**src/rtl/rr_interval_tracker.sv**
```systemverilog
// RR interval tracker: measures beat-to-beat time in ms; rr_valid rises 3 edges after pulse_in is sampled high.
// Unaccepted data is overwritten, which sets the sticky overrun flag. Define RR_AVG_EN to build the running average.
module rr_interval_tracker #(
   parameter int CNT_W         = 12,
   parameter int TICKS_PER_MS  = 1000,
   parameter int AVG_LOG2      = 3,
   parameter int REFRACTORY_MS = 200
) (
   input  logic             clk,
   input  logic             rst_n,
   input  logic             pulse_in,
   input  logic             rr_ready,
   output logic             rr_valid,
   output logic [CNT_W-1:0] rr_ms,
   output logic [CNT_W-1:0] rr_avg_ms,
   output logic             timeout,
   output logic             overrun
);

   localparam int               PRE_W    = (TICKS_PER_MS > 1) ? $clog2(TICKS_PER_MS) : 1;
   localparam logic [PRE_W-1:0] PRE_MAX  = PRE_W'(TICKS_PER_MS - 1);
   localparam logic [CNT_W-1:0] MS_MAX   = '1;
   localparam logic [CNT_W-1:0] REFRACT  = CNT_W'(REFRACTORY_MS);

   typedef enum logic [1:0] {
      WAIT_FIRST = 2'd0,
      MEASURE    = 2'd1,
      TIMEOUT    = 2'd2
   } state_t;

   state_t           state_q, state_d;
   logic [2:0]       sync_q;
   logic             beat_q;
   logic [PRE_W-1:0] pre_q, pre_d;
   logic [CNT_W-1:0] ms_q, ms_d, ms_inc;
   logic             pre_wrap;
   logic             capture;
   logic             rr_valid_q, rr_valid_d;
   logic [CNT_W-1:0] rr_ms_q, rr_ms_d;
   logic             overrun_q, overrun_d;

   always_ff @(posedge clk or negedge rst_n) begin
      if (!rst_n) begin
         state_q    <= WAIT_FIRST;
         sync_q     <= '0;
         beat_q     <= 1'b0;
         pre_q      <= '0;
         ms_q       <= '0;
         rr_valid_q <= 1'b0;
         rr_ms_q    <= '0;
         overrun_q  <= 1'b0;
      end else begin
         state_q    <= state_d;
         sync_q     <= {sync_q[1:0], pulse_in};
         // Registered edge detect adds the third stage of beat latency
         beat_q     <= sync_q[1] & ~sync_q[2];
         pre_q      <= pre_d;
         ms_q       <= ms_d;
         rr_valid_q <= rr_valid_d;
         rr_ms_q    <= rr_ms_d;
         overrun_q  <= overrun_d;
      end
   end

   always_comb begin
      pre_wrap = (pre_q == PRE_MAX);
      // Interval is taken as the count including this edge's tick, so N ms of cycles reads as N
      ms_inc   = (pre_wrap && (ms_q != MS_MAX)) ? ms_q + 1'b1 : ms_q;
      pre_d    = pre_wrap ? '0 : pre_q + 1'b1;
      ms_d     = ms_inc;
      state_d  = state_q;
      capture  = 1'b0;
      case (state_q)
         WAIT_FIRST: begin
            if (beat_q) begin
               pre_d   = '0;
               ms_d    = '0;
               state_d = MEASURE;
            end
         end
         MEASURE: begin
            if (beat_q && (ms_inc >= REFRACT)) begin
               capture = 1'b1;
               pre_d   = '0;
               ms_d    = '0;
            end else if (ms_q == MS_MAX) begin
               state_d = TIMEOUT;
            end
         end
         TIMEOUT: begin
            if (beat_q) begin
               pre_d   = '0;
               ms_d    = '0;
               state_d = MEASURE;
            end
         end
         default: state_d = WAIT_FIRST;
      endcase
      rr_valid_d = capture | (rr_valid_q & ~rr_ready);
      overrun_d  = overrun_q | (capture & rr_valid_q & ~rr_ready);
      rr_ms_d    = capture ? ms_inc : rr_ms_q;
   end

`ifdef RR_AVG_EN
   localparam int DEPTH = 1 << AVG_LOG2;
   localparam int SUM_W = CNT_W + AVG_LOG2;

   logic [CNT_W-1:0]    avg_buf_q [DEPTH];
   logic [AVG_LOG2-1:0] avg_ptr_q;
   logic [SUM_W-1:0]    sum_q, sum_d;
   logic [CNT_W-1:0]    avg_q;

   // Sum always equals the buffer contents, so the subtraction never underflows
   assign sum_d = sum_q + SUM_W'(ms_inc) - SUM_W'(avg_buf_q[avg_ptr_q]);

   always_ff @(posedge clk or negedge rst_n) begin
      if (!rst_n) begin
         for (int i = 0; i < DEPTH; i++) avg_buf_q[i] <= '0;
         avg_ptr_q <= '0;
         sum_q     <= '0;
         avg_q     <= '0;
      end else if (capture) begin
         avg_buf_q[avg_ptr_q] <= ms_inc;
         avg_ptr_q            <= avg_ptr_q + 1'b1;
         sum_q                <= sum_d;
         avg_q                <= sum_d[SUM_W-1:AVG_LOG2];
      end
   end

   assign rr_avg_ms = avg_q;
`else
   assign rr_avg_ms = '0;
`endif

   assign rr_valid = rr_valid_q;
   assign rr_ms    = rr_ms_q;
   assign timeout  = (state_q == TIMEOUT);
   assign overrun  = overrun_q;

endmodule

```
**config.mk**
```make
export PLATFORM = ihp-sg13g2
export DESIGN_NAME = rr_interval_tracker
export DESIGN_NICKNAME = d
export VERILOG_FILES = /design/src/rtl/rr_interval_tracker.sv
export SDC_FILE = /design/constraint.sdc
export NUM_CORES = 1
export LEC_CHECK = 0
export BUFFER_PORTS_ARGS = -buffer_cell sg13g2_buf_2
export CAP_MARGIN = 10
export CORE_MARGIN = 20
export CORE_UTILIZATION = 24
export CTS_CLUSTER_DIAMETER = 50
export DETAILED_ROUTE_END_ITERATION = 8
export SYNTH_ARGS = -nofsm -noshare
export SYNTH_HDL_FRONTEND = slang
export SYNTH_SLANG_ARGS = --single-unit
export TNS_END_PERCENT = 30
```
**constraint.sdc**
```tcl
create_clock -name clk -period 2.2 [get_ports clk]
set_clock_uncertainty 0.05 [all_clocks]
set_input_delay 0.44 -clock clk [delete_from_list [all_inputs] [get_ports clk]]
set_output_delay 0.44 -clock clk [all_outputs]
set_load 0.02 [all_outputs]
```
==> run_summary.xml, run 1 <==
<?xml version="1.0" encoding="UTF-8"?>
<metrics>
  <group name="synth">
    <metric name="mappedNetlistArea" unit="sq mm">0.003647</metric>
    <metric name="ys.warnings.count" unit="">1</metric>
    <metric name="main_combinational_cell_family_by_area_after_synthesis" unit="">simple AND/OR/NAND/NOR gates</metric>
    <metric name="ys_top_cells_by_area" unit="">sg13g2_dfrbpq_1 56%, sg13g2_mux2_1 5.0%, sg13g2_nor2_1 3.8%</metric>
    <metric name="synth_xor_xnor_area_share" unit="%">5.572</metric>
    <metric name="muxShareOfSynthArea" unit="%">4.975</metric>
    <metric name="netlist-cell-type-count" unit="">32</metric>
    <metric name="synth_seq_cells" unit="">42</metric>
    <metric name="synth.top_cells.by_count" unit="">42 x sg13g2_dfrbpq_1, 19 x sg13g2_nor2_1, 12 x sg13g2_and2_1, 12 x sg13g2_buf_1, 12 x sg13g2_nor2b_1</metric>
    <metric name="syn_inst" unit="">195</metric>
    <metric name="share_of_the_yosys_chip_area_belonging_to_registers" unit="%">56.42</metric>
    <metric name="postSynth.topFlopCell" unit="">sg13g2_dfrbpq_1</metric>
    <metric name="most_frequent_cell_after_synthesis" unit="">sg13g2_dfrbpq_1</metric>
    <metric name="synth_top_area_cell" unit="">sg13g2_dfrbpq_1</metric>
    <metric name="netlist.area_leader.share" unit="%">56.42</metric>
    <metric name="synth_area_per_cell" unit="sq um">18.70</metric>
    <metric name="synth_compound_area_share" unit="%">4.576</metric>
    <metric name="synth_simple_gate_area_share" unit="%">22.44</metric>
  </group>
  <group name="cts">
    <metric name="cts_htree_levels" unit="">3</metric>
    <metric name="clock_tree_from_tritoncts" unit="">done</metric>
    <metric name="root_buffer" unit="">sg13g2_buf_4</metric>
    <metric name="cts_post_setup_buffers_inserted" unit="">0</metric>
    <metric name="numCtsBuffers" unit="">9</metric>
    <metric name="cts_num_sinks" unit="">42</metric>
    <metric name="cts.hold.buffers_added" unit="">0</metric>
    <metric name="clk_pin_slew_worst_paths" unit="ns">0.05</metric>
    <metric name="cts.path.max_buffers" unit="">2</metric>
    <metric name="post_cts_resized" unit="">0</metric>
    <metric name="worst_skew_late_latency" unit="ns">0.24</metric>
  </group>
  <group name="worst_setup_path">
    <metric name="cp_common_cell" unit="">sg13g2_o21ai_1</metric>
    <metric name="critPathLaunchType" unit="">flop</metric>
    <metric name="path_cells" unit="">nor2b_2 &gt; nand4_1 &gt; o21ai_1 &gt; a21oi_2 &gt; o21ai_1 &gt; buf_1 &gt; nor2_1</metric>
    <metric name="critical_path_required" unit="ns">2.26</metric>
    <metric name="crit_path_max_incr_delay" unit="ns">0.35</metric>
    <metric name="timing.critical_path.max_delay_family" unit="">compound AO/OA/AOI/OAI gates</metric>
    <metric name="endpoint_kind" unit="">flop</metric>
    <metric name="critical_path_buf_inv_count" unit="">1</metric>
    <metric name="critical_path_arrival" unit="ns">1.87</metric>
    <metric name="path_class" unit="">reg -&gt; reg</metric>
    <metric name="critical_path_peak_fanout" unit="">8</metric>
    <metric name="critical_path.slowest_cell" unit="">sg13g2_o21ai_1</metric>
  </group>
  <group name="floorplan">
    <metric name="floorplan.initialDensity" unit="%">25.33</metric>
    <metric name="die-width" unit="um">163.3</metric>
    <metric name="tapcell.inserted" unit="">0</metric>
    <metric name="row_count" unit="">31</metric>
    <metric name="pin_count" unit="">31</metric>
    <metric name="core_outline_area" unit="sq mm">0.01440</metric>
    <metric name="die_h" unit="um">163.3</metric>
    <metric name="floorplan.die_area" unit="sq mm">0.02666</metric>
  </group>
  <group name="timing">
    <metric name="tns" unit="ns">0</metric>
    <metric name="pins_over_slew_limit" unit="">0</metric>
    <metric name="worst_pin_slew" unit="ns">0.4177</metric>
    <metric name="max_fanout_violation_count" unit="">0</metric>
    <metric name="grt_setup_unrepaired" unit="">false</metric>
    <metric name="relSlewSlack" unit="%">83.34</metric>
    <metric name="report.final.hold_viol_count" unit="">0</metric>
    <metric name="setup-violations-final" unit="">0</metric>
    <metric name="finalCritPeriodShare" unit="%">82.10</metric>
    <metric name="timing.fmax" unit="MHz">553.6</metric>
    <metric name="layout_min_cycle_time" unit="ns">1.806</metric>
  </group>
  <group name="route">
    <metric name="dr.pass1.iters" unit="">4</metric>
    <metric name="wire_per_inst" unit="um">24.91</metric>
    <metric name="dr.first_iter.drc_count" unit="">61</metric>
    <metric name="vias" unit="">1317</metric>
    <metric name="detail-route-antenna-nets" unit="">0</metric>
    <metric name="wl_metal3" unit="um">2905</metric>
    <metric name="route.layer.metal2.wl" unit="um">2767</metric>
    <metric name="metal4_length" unit="um">56</metric>
    <metric name="vias_per_cell" unit="">5.726</metric>
    <metric name="route.final.wire_length" unit="um">5729</metric>
    <metric name="drc_errors" unit="">0</metric>
  </group>
  <group name="global_route">
    <metric name="grtUsageTotal" unit="%">3.115</metric>
    <metric name="grt_pass1_wl" unit="um">9000</metric>
    <metric name="residual_overflow_from_global_routing" unit="">0</metric>
    <metric name="grt_start_max_net_pins" unit="">9</metric>
    <metric name="grt_antenna_before_repair" unit="">0</metric>
    <metric name="first_global_vias" unit="">1436</metric>
  </group>
  <group name="cells_and_area">
    <metric name="antenna_cells_inserted" unit="">0</metric>
    <metric name="syn_to_final_growth" unit="%">7.612</metric>
    <metric name="layout-drive-gt1-share" unit="%">13.91</metric>
    <metric name="design_area" unit="sq mm">0.003925</metric>
    <metric name="multi_input_area" unit="sq mm">0.001370</metric>
    <metric name="regArea" unit="sq mm">0.002058</metric>
    <metric name="finish.utilization" unit="%">27.26</metric>
    <metric name="nNetsFinal" unit="">230</metric>
    <metric name="finish.cell_count_without_fillers" unit="">230</metric>
    <metric name="fillerInstances" unit="">975</metric>
  </group>
  <group name="place">
    <metric name="dpl-instance-area" unit="sq mm">0.003761</metric>
    <metric name="port_buffers" unit="">18</metric>
    <metric name="placed_cells_incl_taps" unit="">215</metric>
    <metric name="place.gp.congestion" unit="">0.4946</metric>
    <metric name="post-dp-hpwl" unit="um">4430</metric>
  </group>
  <group name="job">
    <metric name="maxCapViolCount" unit="">0</metric>
  </group>
  <group name="status">
    <metric name="status" unit="">completed</metric>
  </group>
  <group name="power">
    <metric name="irDropWorstVdd" unit="mV">5.929</metric>
    <metric name="powerDensity" unit="mW/mm^2">397.6</metric>
    <metric name="static-leakage-power" unit="uW">0.6682</metric>
  </group>
  <group name="min_path">
    <metric name="holdCritPathClass" unit="">reg -&gt; reg</metric>
  </group>
</metrics>
[stage by stage]
| stage | power, uW | setup WS (ns) | hold WS [ns] |
|---|---|---|---|
| 2_1_floorplan | 1216 | 0.8432 | 0.1336 |
| 3_3_place_gp | 1235 | 0.4729 | 0.1346 |
| 3_5_place_dp | 1241 | 0.4163 | 0.1348 |
| 4_1_cts | 1572 | 0.3960 | 0.1490 |
| 5_1_grt | 1619 | 0.2197 | 0.1612 |
| 6_report | 1560 | 0.3937 | 0.1461 |
[worst paths after layout]
kind,cells after the start,start,endpoint,slack [ns]
worst max-delay path,7,pre_q[5],pre_q[1],0.39
worst min-delay path,0,sync_q[0],sync_q[1],0.15
worst min register to register,0,sync_q[0],sync_q[1],0.15
worst max register to register,7,pre_q[5],pre_q[1],0.39
max in group asynchronous,3,rst_n,sync_q[2],1.16
min in group asynchronous,1,rst_n,pre_q[4],0.39
[power by group]
| group | switching, uW | internal (uW) |
|---|---|---|
| Sequential | 28.8 | 1090 |
| Combinational | 61.5 | 43.9 |
| Clock | 173 | 158 |
[worst reg2reg max path, stage delays in order (launching register included)]
cell	delay, ns
sg13g2_dfrbpq_1	0.21
sg13g2_nor2b_2	0.13
sg13g2_nand4_1	0.29
sg13g2_o21ai_1	0.21
sg13g2_a21oi_2	0.11
sg13g2_o21ai_1	0.35
sg13g2_buf_1	0.25
sg13g2_nor2_1	0.08
[layout make-up]
type | count | area share [%]
clock inverter | 6 | 0.8322
multi-input combinational | 130 | 34.91
clock buffer | 9 | 3.329
sequential | 42 | 52.43
timing repair buffer | 25 | 5.455
tie | 12 | 2.219
inverter | 6 | 0.8322
[flip-flops by register name, indices dropped and copies added (netlist names)]
signal / cells
rr_valid: 1
pre_q: 10
ms_q: 12
overrun: 1
beat_q: 1
rr_ms: 12
state_q: 2
sync_q: 3
[layer usage]
metal | GRT usage, % | share of wire, % | vias to the layer above
Metal1 | - | - | 726
Metal2 | 6.513 | 48 | 573
Metal3 | 5.972 | 51 | 18
Metal4 | 0 | 0.98 | 0
Metal5 | 0 | 0 | -
[cells by family after synthesis]
kind of cell    after synthesis
simple gates                 90
flops                        42
buf+inv                      22
compound gates               16
xor+xnor                     14
mux                          10
other cells                   1
[layout by cell type, fill, tap and decap left out, types with 3 or more instances in the layout]
cell type | Yosys | final
sg13g2_a21o_1 | 4 | 4
sg13g2_xor2_1 | 5 | 5
sg13g2_nor2_1 | 19 | 19
sg13g2_nand3_1 | 8 | 8
sg13g2_buf_1 | 12 | 7
sg13g2_or2_1 | 3 | 3
sg13g2_buf_4 | 1 | 9
sg13g2_a21oi_1 | 5 | 5
sg13g2_inv_1 | 6 | 12
sg13g2_o21ai_1 | 5 | 5
sg13g2_and3_1 | 4 | 4
sg13g2_nand4_1 | 5 | 5
sg13g2_dfrbpq_1 | 42 | 42
sg13g2_nor2b_1 | 12 | 12
sg13g2_nand2b_1 | 3 | 3
sg13g2_xnor2_1 | 9 | 9
sg13g2_and2_1 | 12 | 12
sg13g2_tielo | 1 | 12
sg13g2_buf_2 | 1 | 18
sg13g2_nand2_1 | 11 | 11
sg13g2_mux2_1 | 10 | 10
sg13g2_nor3_1 | 3 | 3
(Power assumes the default switching activity.)
==> inputs of run 2 (changes only) <==
Clock period 2.2 ns to 1.85 ns, I/O delays scaled along.
==> run 2 against run 1 <==
  * Critical path depth is the same
  * Utilization grew 0.40 points
  * Cell count grew 3.0%
  * Power grew 19%
  * Largest cell class unchanged
==> run_summary.xml, run 2 (same netlist as run 1, synthesis figures left out) <==
<?xml version="1.0" encoding="UTF-8"?>
<metrics>
  <group name="job">
    <metric name="maxCapViolCount" unit="">0</metric>
  </group>
  <group name="place">
    <metric name="post-dp-hpwl" unit="um">4379</metric>
    <metric name="port_buffers" unit="">18</metric>
    <metric name="dp_slack" unit="ns">0.1643</metric>
    <metric name="place.gp.congestion" unit="">0.4954</metric>
  </group>
  <group name="power">
    <metric name="sequentialPowerShare" unit="%">72.0</metric>
    <metric name="powerDensity" unit="mW/mm^2">465.6</metric>
    <metric name="clock_power_share" unit="%">21.1</metric>
    <metric name="p_sw_share" unit="%">16.70</metric>
    <metric name="power_switching" unit="uW">309.7</metric>
    <metric name="internal_power" unit="uW">1544</metric>
    <metric name="pwr-share-comb" unit="%">6.9</metric>
    <metric name="irDropWorstVdd" unit="mV">5.484</metric>
    <metric name="static-leakage-power" unit="uW">0.6622</metric>
  </group>
  <group name="cells_and_area">
    <metric name="layout_commonest_cell" unit="">sg13g2_dfrbpq_1</metric>
    <metric name="nNetsFinal" unit="">237</metric>
    <metric name="layout-drive-gt1-share" unit="%">15.19</metric>
    <metric name="final_cell_mix" unit="">42 x sg13g2_dfrbpq_1, 22 x sg13g2_buf_2, 19 x sg13g2_nor2_1</metric>
    <metric name="antenna_cells_inserted" unit="">0</metric>
    <metric name="syn_to_final_growth" unit="%">9.204</metric>
  </group>
  <group name="route">
    <metric name="vias" unit="">1343</metric>
    <metric name="route.final.wire_length" unit="um">5631</metric>
    <metric name="dr.pass1.iters" unit="">4</metric>
    <metric name="detail-route-antenna-nets" unit="">0</metric>
    <metric name="wire_per_inst" unit="um">23.76</metric>
    <metric name="dr.first_iter.drc_count" unit="">57</metric>
    <metric name="vias_per_cell" unit="">5.667</metric>
    <metric name="drc_errors" unit="">0</metric>
  </group>
  <group name="floorplan">
    <metric name="floorplan.initialDensity" unit="%">25.33</metric>
    <metric name="core_outline_area" unit="sq mm">0.01440</metric>
    <metric name="die_h" unit="um">163.3</metric>
    <metric name="row_count" unit="">31</metric>
    <metric name="pin_count" unit="">31</metric>
    <metric name="tapcell.inserted" unit="">0</metric>
    <metric name="die-width" unit="um">163.3</metric>
    <metric name="floorplan.die_area" unit="sq mm">0.02666</metric>
  </group>
  <group name="cts">
    <metric name="cts.path.max_buffers" unit="">2</metric>
    <metric name="cts_num_sinks" unit="">42</metric>
    <metric name="numCtsBuffers" unit="">9</metric>
    <metric name="post_cts_resized" unit="">0</metric>
    <metric name="cts.hold.buffers_added" unit="">0</metric>
    <metric name="clk_pin_slew_worst_paths" unit="ns">0.04</metric>
    <metric name="clock_tree_from_tritoncts" unit="">done</metric>
    <metric name="cts_htree_levels" unit="">3</metric>
    <metric name="root_buffer" unit="">sg13g2_buf_4</metric>
    <metric name="worst_skew_late_latency" unit="ns">0.23</metric>
    <metric name="cts_post_setup_buffers_inserted" unit="">0</metric>
  </group>
  <group name="status">
    <metric name="status" unit="">completed</metric>
  </group>
  <group name="min_path">
    <metric name="holdCritPathClass" unit="">reg -&gt; reg</metric>
  </group>
  <group name="timing">
    <metric name="worst_pin_slew" unit="ns">0.2906</metric>
    <metric name="report.final.hold_viol_count" unit="">0</metric>
    <metric name="max_fanout_violation_count" unit="">0</metric>
    <metric name="layout_min_cycle_time" unit="ns">1.598</metric>
    <metric name="worst_slack" unit="ns">0.2517</metric>
    <metric name="setup-violations-final" unit="">0</metric>
    <metric name="relSlewSlack" unit="%">88.41</metric>
    <metric name="hold-worst-slack" unit="ns">0.1487</metric>
    <metric name="pins_over_slew_limit" unit="">0</metric>
    <metric name="grt_setup_unrepaired" unit="">false</metric>
    <metric name="timing.fmax" unit="MHz">625.7</metric>
    <metric name="finalCritPeriodShare" unit="%">86.40</metric>
    <metric name="tns" unit="ns">0</metric>
  </group>
  <group name="global_route">
    <metric name="grtUsageTotal" unit="%">3.017</metric>
    <metric name="first_global_vias" unit="">1465</metric>
    <metric name="grt_pass1_wl" unit="um">8733</metric>
    <metric name="grt_antenna_before_repair" unit="">0</metric>
    <metric name="grt_start_max_net_pins" unit="">9</metric>
    <metric name="residual_overflow_from_global_routing" unit="">0</metric>
  </group>
  <group name="worst_setup_path">
    <metric name="path_class" unit="">reg -&gt; reg</metric>
    <metric name="critPathLaunchType" unit="">flop</metric>
    <metric name="critical_path_arrival" unit="ns">1.67</metric>
    <metric name="endpoint_kind" unit="">flop</metric>
    <metric name="critical_path_peak_fanout" unit="">8</metric>
    <metric name="critical_path_required" unit="ns">1.92</metric>
  </group>
</metrics>
[run 2: final cells by class]
class	count	area, sq um
Inverter	6	32.66
Clock buffer	9	130.6
Clock inverter	6	32.66
Timing Repair Buffer	32	272.2
Fill cell	988	10420
Multi-Input combinational cell	130	1370
Sequential cell	42	2058
Tie cell	12	87.09
[run 2: power groups by stage]
stage               clock (uW)  sequential, uW  combinational, uW
global route               435            1340                146
global placement             0            1350                121
finish                     391            1330                128
CTS                        404            1330                127
detailed placement           0            1350                125
floorplan                    0            1340                103
[run 2: routing by layer]
layer	share of wire [%]	up-vias	track usage [%]	routed length [um]
Metal5	0	-	0	0
Metal4	1.5	0	0.1034	84
Metal3	48	14	5.549	2720
Metal2	50	592	6.513	2826
Metal1	-	737	-	-
[run 2: through the flow]
step                area, sq um  total power (uW)  std cells  util [%]
global placement           3781              1469        217     26.26
global route               3983              1919        237     27.66
floorplan                  3727              1446        206         -
detailed placement         3781              1474        217     26.26
finish                     3983              1854        237     27.66
CTS                        3945              1864        232     27.39
[run 2: critical path, stage by stage (launching register included)]
cell and delay (ns):
sg13g2_dfrbpq_1 0.22, sg13g2_and3_1 0.20, sg13g2_nand4_1 0.16, sg13g2_o21ai_1 0.18, sg13g2_a21oi_2 0.11, sg13g2_or2_1 0.22
sg13g2_buf_2 0.18, sg13g2_mux2_1 0.15
[run 2: final timing paths]
check	startpoint	endpoint	slack [ns]	depth (start not counted)
hold reg to reg	sync_q[0]	sync_q[1]	0.15	0
setup reg to reg	pre_q[0]	rr_ms[3]	0.25	7
setup / recovery	pre_q[0]	rr_ms[3]	0.25	7
hold / removal	sync_q[0]	sync_q[1]	0.15	0
max in group asynchronous	rst_n	ms_q[1]	0.92	3
min in group asynchronous	rst_n	rr_valid	0.32	1
==> inputs of run 3 (changes only) <==
--- a/config.mk
+++ b/config.mk
@@ -6,4 +6,5 @@
 export NUM_CORES = 1
 export LEC_CHECK = 0
+export ABC_AREA = 1
 export BUFFER_PORTS_ARGS = -buffer_cell sg13g2_buf_2
 export CAP_MARGIN = 10
==> constraint.sdc (replaced) <==
create_clock -name clk -period 1.85 [get_ports clk]
set_clock_uncertainty 0.05 [all_clocks]
set_input_delay 0.2775 -clock clk [delete_from_list [all_inputs] [get_ports clk]]
set_output_delay 0.2775 -clock clk [all_outputs]
set_load 0.02 [all_outputs]
==> run 3 against run 2 <==
  * Cell count is 31% higher
  * Worst hold slack worse by 0.061 ns
  * Die area is 5.3% higher
  * Fmax is 11% lower
  * First-iteration DRC count is 40% higher
  * Synthesized cell count is 25% higher
  * Synthesized area is 7.1% higher
  * Critical endpoint is now state_q[0]
  * Largest power group unchanged
==> run_summary.xml, run 3 <==
<?xml version="1.0" encoding="UTF-8"?>
<metrics>
  <group name="synth">
    <metric name="netlist.area_leader.share" unit="%">52.67</metric>
    <metric name="synth_area_per_cell" unit="sq um">16.08</metric>
    <metric name="ys_top_cells_by_area" unit="">sg13g2_dfrbpq_1 53%, sg13g2_nand2_1 7.4%, sg13g2_nor2_1 3.9%</metric>
    <metric name="syn_inst" unit="">243</metric>
    <metric name="synth_seq_cells" unit="">42</metric>
    <metric name="share_of_the_yosys_chip_area_belonging_to_registers" unit="%">52.67</metric>
    <metric name="most_frequent_cell_after_synthesis" unit="">sg13g2_dfrbpq_1</metric>
    <metric name="mappedNetlistArea" unit="sq mm">0.003906</metric>
    <metric name="netlist-cell-type-count" unit="">23</metric>
    <metric name="postSynth.topFlopCell" unit="">sg13g2_dfrbpq_1</metric>
    <metric name="synth_top_area_cell" unit="">sg13g2_dfrbpq_1</metric>
    <metric name="synth.top_cells.by_count" unit="">42 x sg13g2_dfrbpq_1, 40 x sg13g2_nand2_1, 26 x sg13g2_inv_1</metric>
    <metric name="ys.warnings.count" unit="">1</metric>
  </group>
  <group name="timing">
    <metric name="timing.fmax" unit="MHz">556.3</metric>
    <metric name="finalCritPeriodShare" unit="%">97.17</metric>
    <metric name="tns" unit="ns">0</metric>
    <metric name="max_fanout_violation_count" unit="">0</metric>
    <metric name="relSlewSlack" unit="%">89.95</metric>
    <metric name="hold-worst-slack" unit="ns">0.08799</metric>
    <metric name="worst_pin_slew" unit="ns">0.2519</metric>
    <metric name="worst_slack" unit="ns">0.05244</metric>
    <metric name="layout_min_cycle_time" unit="ns">1.798</metric>
    <metric name="setup-violations-final" unit="">0</metric>
    <metric name="pins_over_slew_limit" unit="">0</metric>
    <metric name="grt_setup_unrepaired" unit="">true</metric>
    <metric name="report.final.hold_viol_count" unit="">0</metric>
  </group>
  <group name="place">
    <metric name="dpl-instance-area" unit="sq mm">0.004162</metric>
    <metric name="post-dp-hpwl" unit="um">5098</metric>
    <metric name="port_buffers" unit="">18</metric>
    <metric name="place.gp.congestion" unit="">0.5069</metric>
    <metric name="dp_slack" unit="ns">0.03860</metric>
  </group>
  <group name="cts">
    <metric name="cts_htree_levels" unit="">3</metric>
    <metric name="root_buffer" unit="">sg13g2_buf_4</metric>
    <metric name="clock_tree_from_tritoncts" unit="">done</metric>
    <metric name="cts_num_sinks" unit="">42</metric>
    <metric name="clk_pin_slew_worst_paths" unit="ns">0.04</metric>
    <metric name="cts.path.max_buffers" unit="">2</metric>
    <metric name="cts.hold.buffers_added" unit="">0</metric>
    <metric name="numCtsBuffers" unit="">9</metric>
    <metric name="worst_skew_late_latency" unit="ns">0.23</metric>
  </group>
  <group name="min_path">
    <metric name="holdCritPathClass" unit="">in -&gt; reg</metric>
  </group>
  <group name="power">
    <metric name="irDropWorstVdd" unit="mV">3.625</metric>
    <metric name="finalPower" unit="uW">2002</metric>
    <metric name="powerDensity" unit="mW/mm^2">445.2</metric>
    <metric name="static-leakage-power" unit="uW">0.7240</metric>
  </group>
  <group name="global_route">
    <metric name="grt_pass1_wl" unit="um">10060</metric>
    <metric name="grtUsageTotal" unit="%">3.180</metric>
    <metric name="grt_antenna_before_repair" unit="">0</metric>
    <metric name="grt_start_max_net_pins" unit="">9</metric>
    <metric name="residual_overflow_from_global_routing" unit="">0</metric>
    <metric name="first_global_vias" unit="">1626</metric>
  </group>
  <group name="cells_and_area">
    <metric name="nNetsFinal" unit="">310</metric>
    <metric name="layout-drive-gt1-share" unit="%">26.13</metric>
    <metric name="syn_to_final_growth" unit="%">15.10</metric>
    <metric name="final_cell_mix" unit="">37 x sg13g2_nand2_1, 34 x sg13g2_dfrbpq_1, 33 x sg13g2_buf_1</metric>
    <metric name="regArea" unit="sq mm">0.002072</metric>
    <metric name="antenna_cells_inserted" unit="">0</metric>
    <metric name="layout_commonest_cell" unit="">sg13g2_nand2_1</metric>
    <metric name="design_area" unit="sq mm">0.004496</metric>
    <metric name="multi_input_area" unit="sq mm">0.001481</metric>
    <metric name="fillerInstances" unit="">1091</metric>
  </group>
  <group name="route">
    <metric name="route.layer.metal2.wl" unit="um">3437</metric>
    <metric name="vias_per_cell" unit="">5.316</metric>
    <metric name="detail-route-antenna-nets" unit="">0</metric>
    <metric name="wl_metal3" unit="um">2822</metric>
    <metric name="route.final.wire_length" unit="um">6456</metric>
    <metric name="wire_per_inst" unit="um">20.83</metric>
    <metric name="vias" unit="">1648</metric>
    <metric name="drc_errors" unit="">0</metric>
    <metric name="metal4_length" unit="um">195</metric>
    <metric name="dr.pass1.iters" unit="">4</metric>
    <metric name="dr.first_iter.drc_count" unit="">80</metric>
  </group>
  <group name="job">
    <metric name="maxCapViolCount" unit="">0</metric>
  </group>
  <group name="floorplan">
    <metric name="tapcell.inserted" unit="">0</metric>
    <metric name="row_count" unit="">33</metric>
    <metric name="die-width" unit="um">167.6</metric>
    <metric name="core_outline_area" unit="sq mm">0.01587</metric>
    <metric name="die_h" unit="um">167.6</metric>
    <metric name="pin_count" unit="">31</metric>
    <metric name="floorplan.initialDensity" unit="%">24.62</metric>
    <metric name="floorplan.die_area" unit="sq mm">0.02808</metric>
  </group>
  <group name="worst_setup_path">
    <metric name="path_class" unit="">reg -&gt; reg</metric>
    <metric name="critical_path_peak_fanout" unit="">8</metric>
    <metric name="critical_path_required" unit="ns">1.91</metric>
    <metric name="critPathLaunchType" unit="">flop</metric>
    <metric name="critical_path_arrival" unit="ns">1.86</metric>
    <metric name="endpoint_kind" unit="">flop</metric>
  </group>
  <group name="status">
    <metric name="status" unit="">completed</metric>
  </group>
</metrics>
-- run 3: cell families after synthesis --
group / synth area share (%)
compound gates: 4.412
xor+xnor: 2.973
buf+inv: 10.17
flops: 52.67
other cells: 0.1858
simple gates: 29.59
-- run 3: cell type report --
type                    count  share of cell area [%]
clock buffers               9                   2.906
clock inverters             6                  0.7264
inverters                  28                   3.632
multi-input cells         154                   32.93
flip-flops and latches     42                   46.09
tie cells                  12                   1.937
repair buffers             59                   11.78
-- run 3: power by group --
group          switching, uW  internal [uW]
combinational            136            106
sequential              38.1           1330
clock                    200            188
-- run 3: layer usage --
metal	share of wire (%)	GRT usage, %	vias to the layer above
Metal5	0	0	-
Metal3	44	5.303	39
Metal1	-	-	913
Metal4	3.0	0	0
Metal2	53	7.690	696
-- run 3: timing repair --
| item | 4_1_cts | 5_1_grt |
|---|---|---|
| setup endpoints to repair | 0 | 34 |
| setup buffers | 0 | 9 |
| gates resized for setup | 0 | 25 |
-- run 3: worst paths after layout --
| kind | from | end | slack [ns] | depth (start not counted) |
|---|---|---|---|---|
| setup / recovery | ms_q[3] | state_q[0] | 0.05 | 16 |
| hold / removal | pulse_in | sync_q[0] | 0.09 | 1 |
| setup reg to reg | ms_q[3] | state_q[0] | 0.05 | 16 |
| hold reg to reg | sync_q[0] | sync_q[1] | 0.15 | 0 |
| max in group asynchronous | rst_n | ms_q[5] | 0.98 | 3 |
| min in group asynchronous | rst_n | ms_q[11] | 0.19 | 1 |
-- run 3: critical path: stages, from the launching register on --
cell and delay, ns:
sg13g2_dfrbpq_1 0.21, sg13g2_nand2_1 0.11, sg13g2_nor2_2 0.10, sg13g2_nand2_1 0.08
sg13g2_nor2_2 0.11, sg13g2_nor2_2 0.07, sg13g2_nand3_1 0.06, sg13g2_buf_1 0.11
sg13g2_xor2_1 0.13, sg13g2_nand3_1 0.11, sg13g2_nand2_1 0.05, sg13g2_nand3_1 0.12
sg13g2_nand2_2 0.13, sg13g2_buf_8 0.11, sg13g2_nand2_2 0.04, sg13g2_nand2_1 0.04
sg13g2_nand2_1 0.04
-- run 3: through the flow --
stage | cells | utilization (%)
finish | 310 | 28.34
global route | 310 | 28.34
CTS | 301 | 27.26
detailed placement | 286 | 26.23
global placement | 286 | 26.23
floorplan | 254 | -
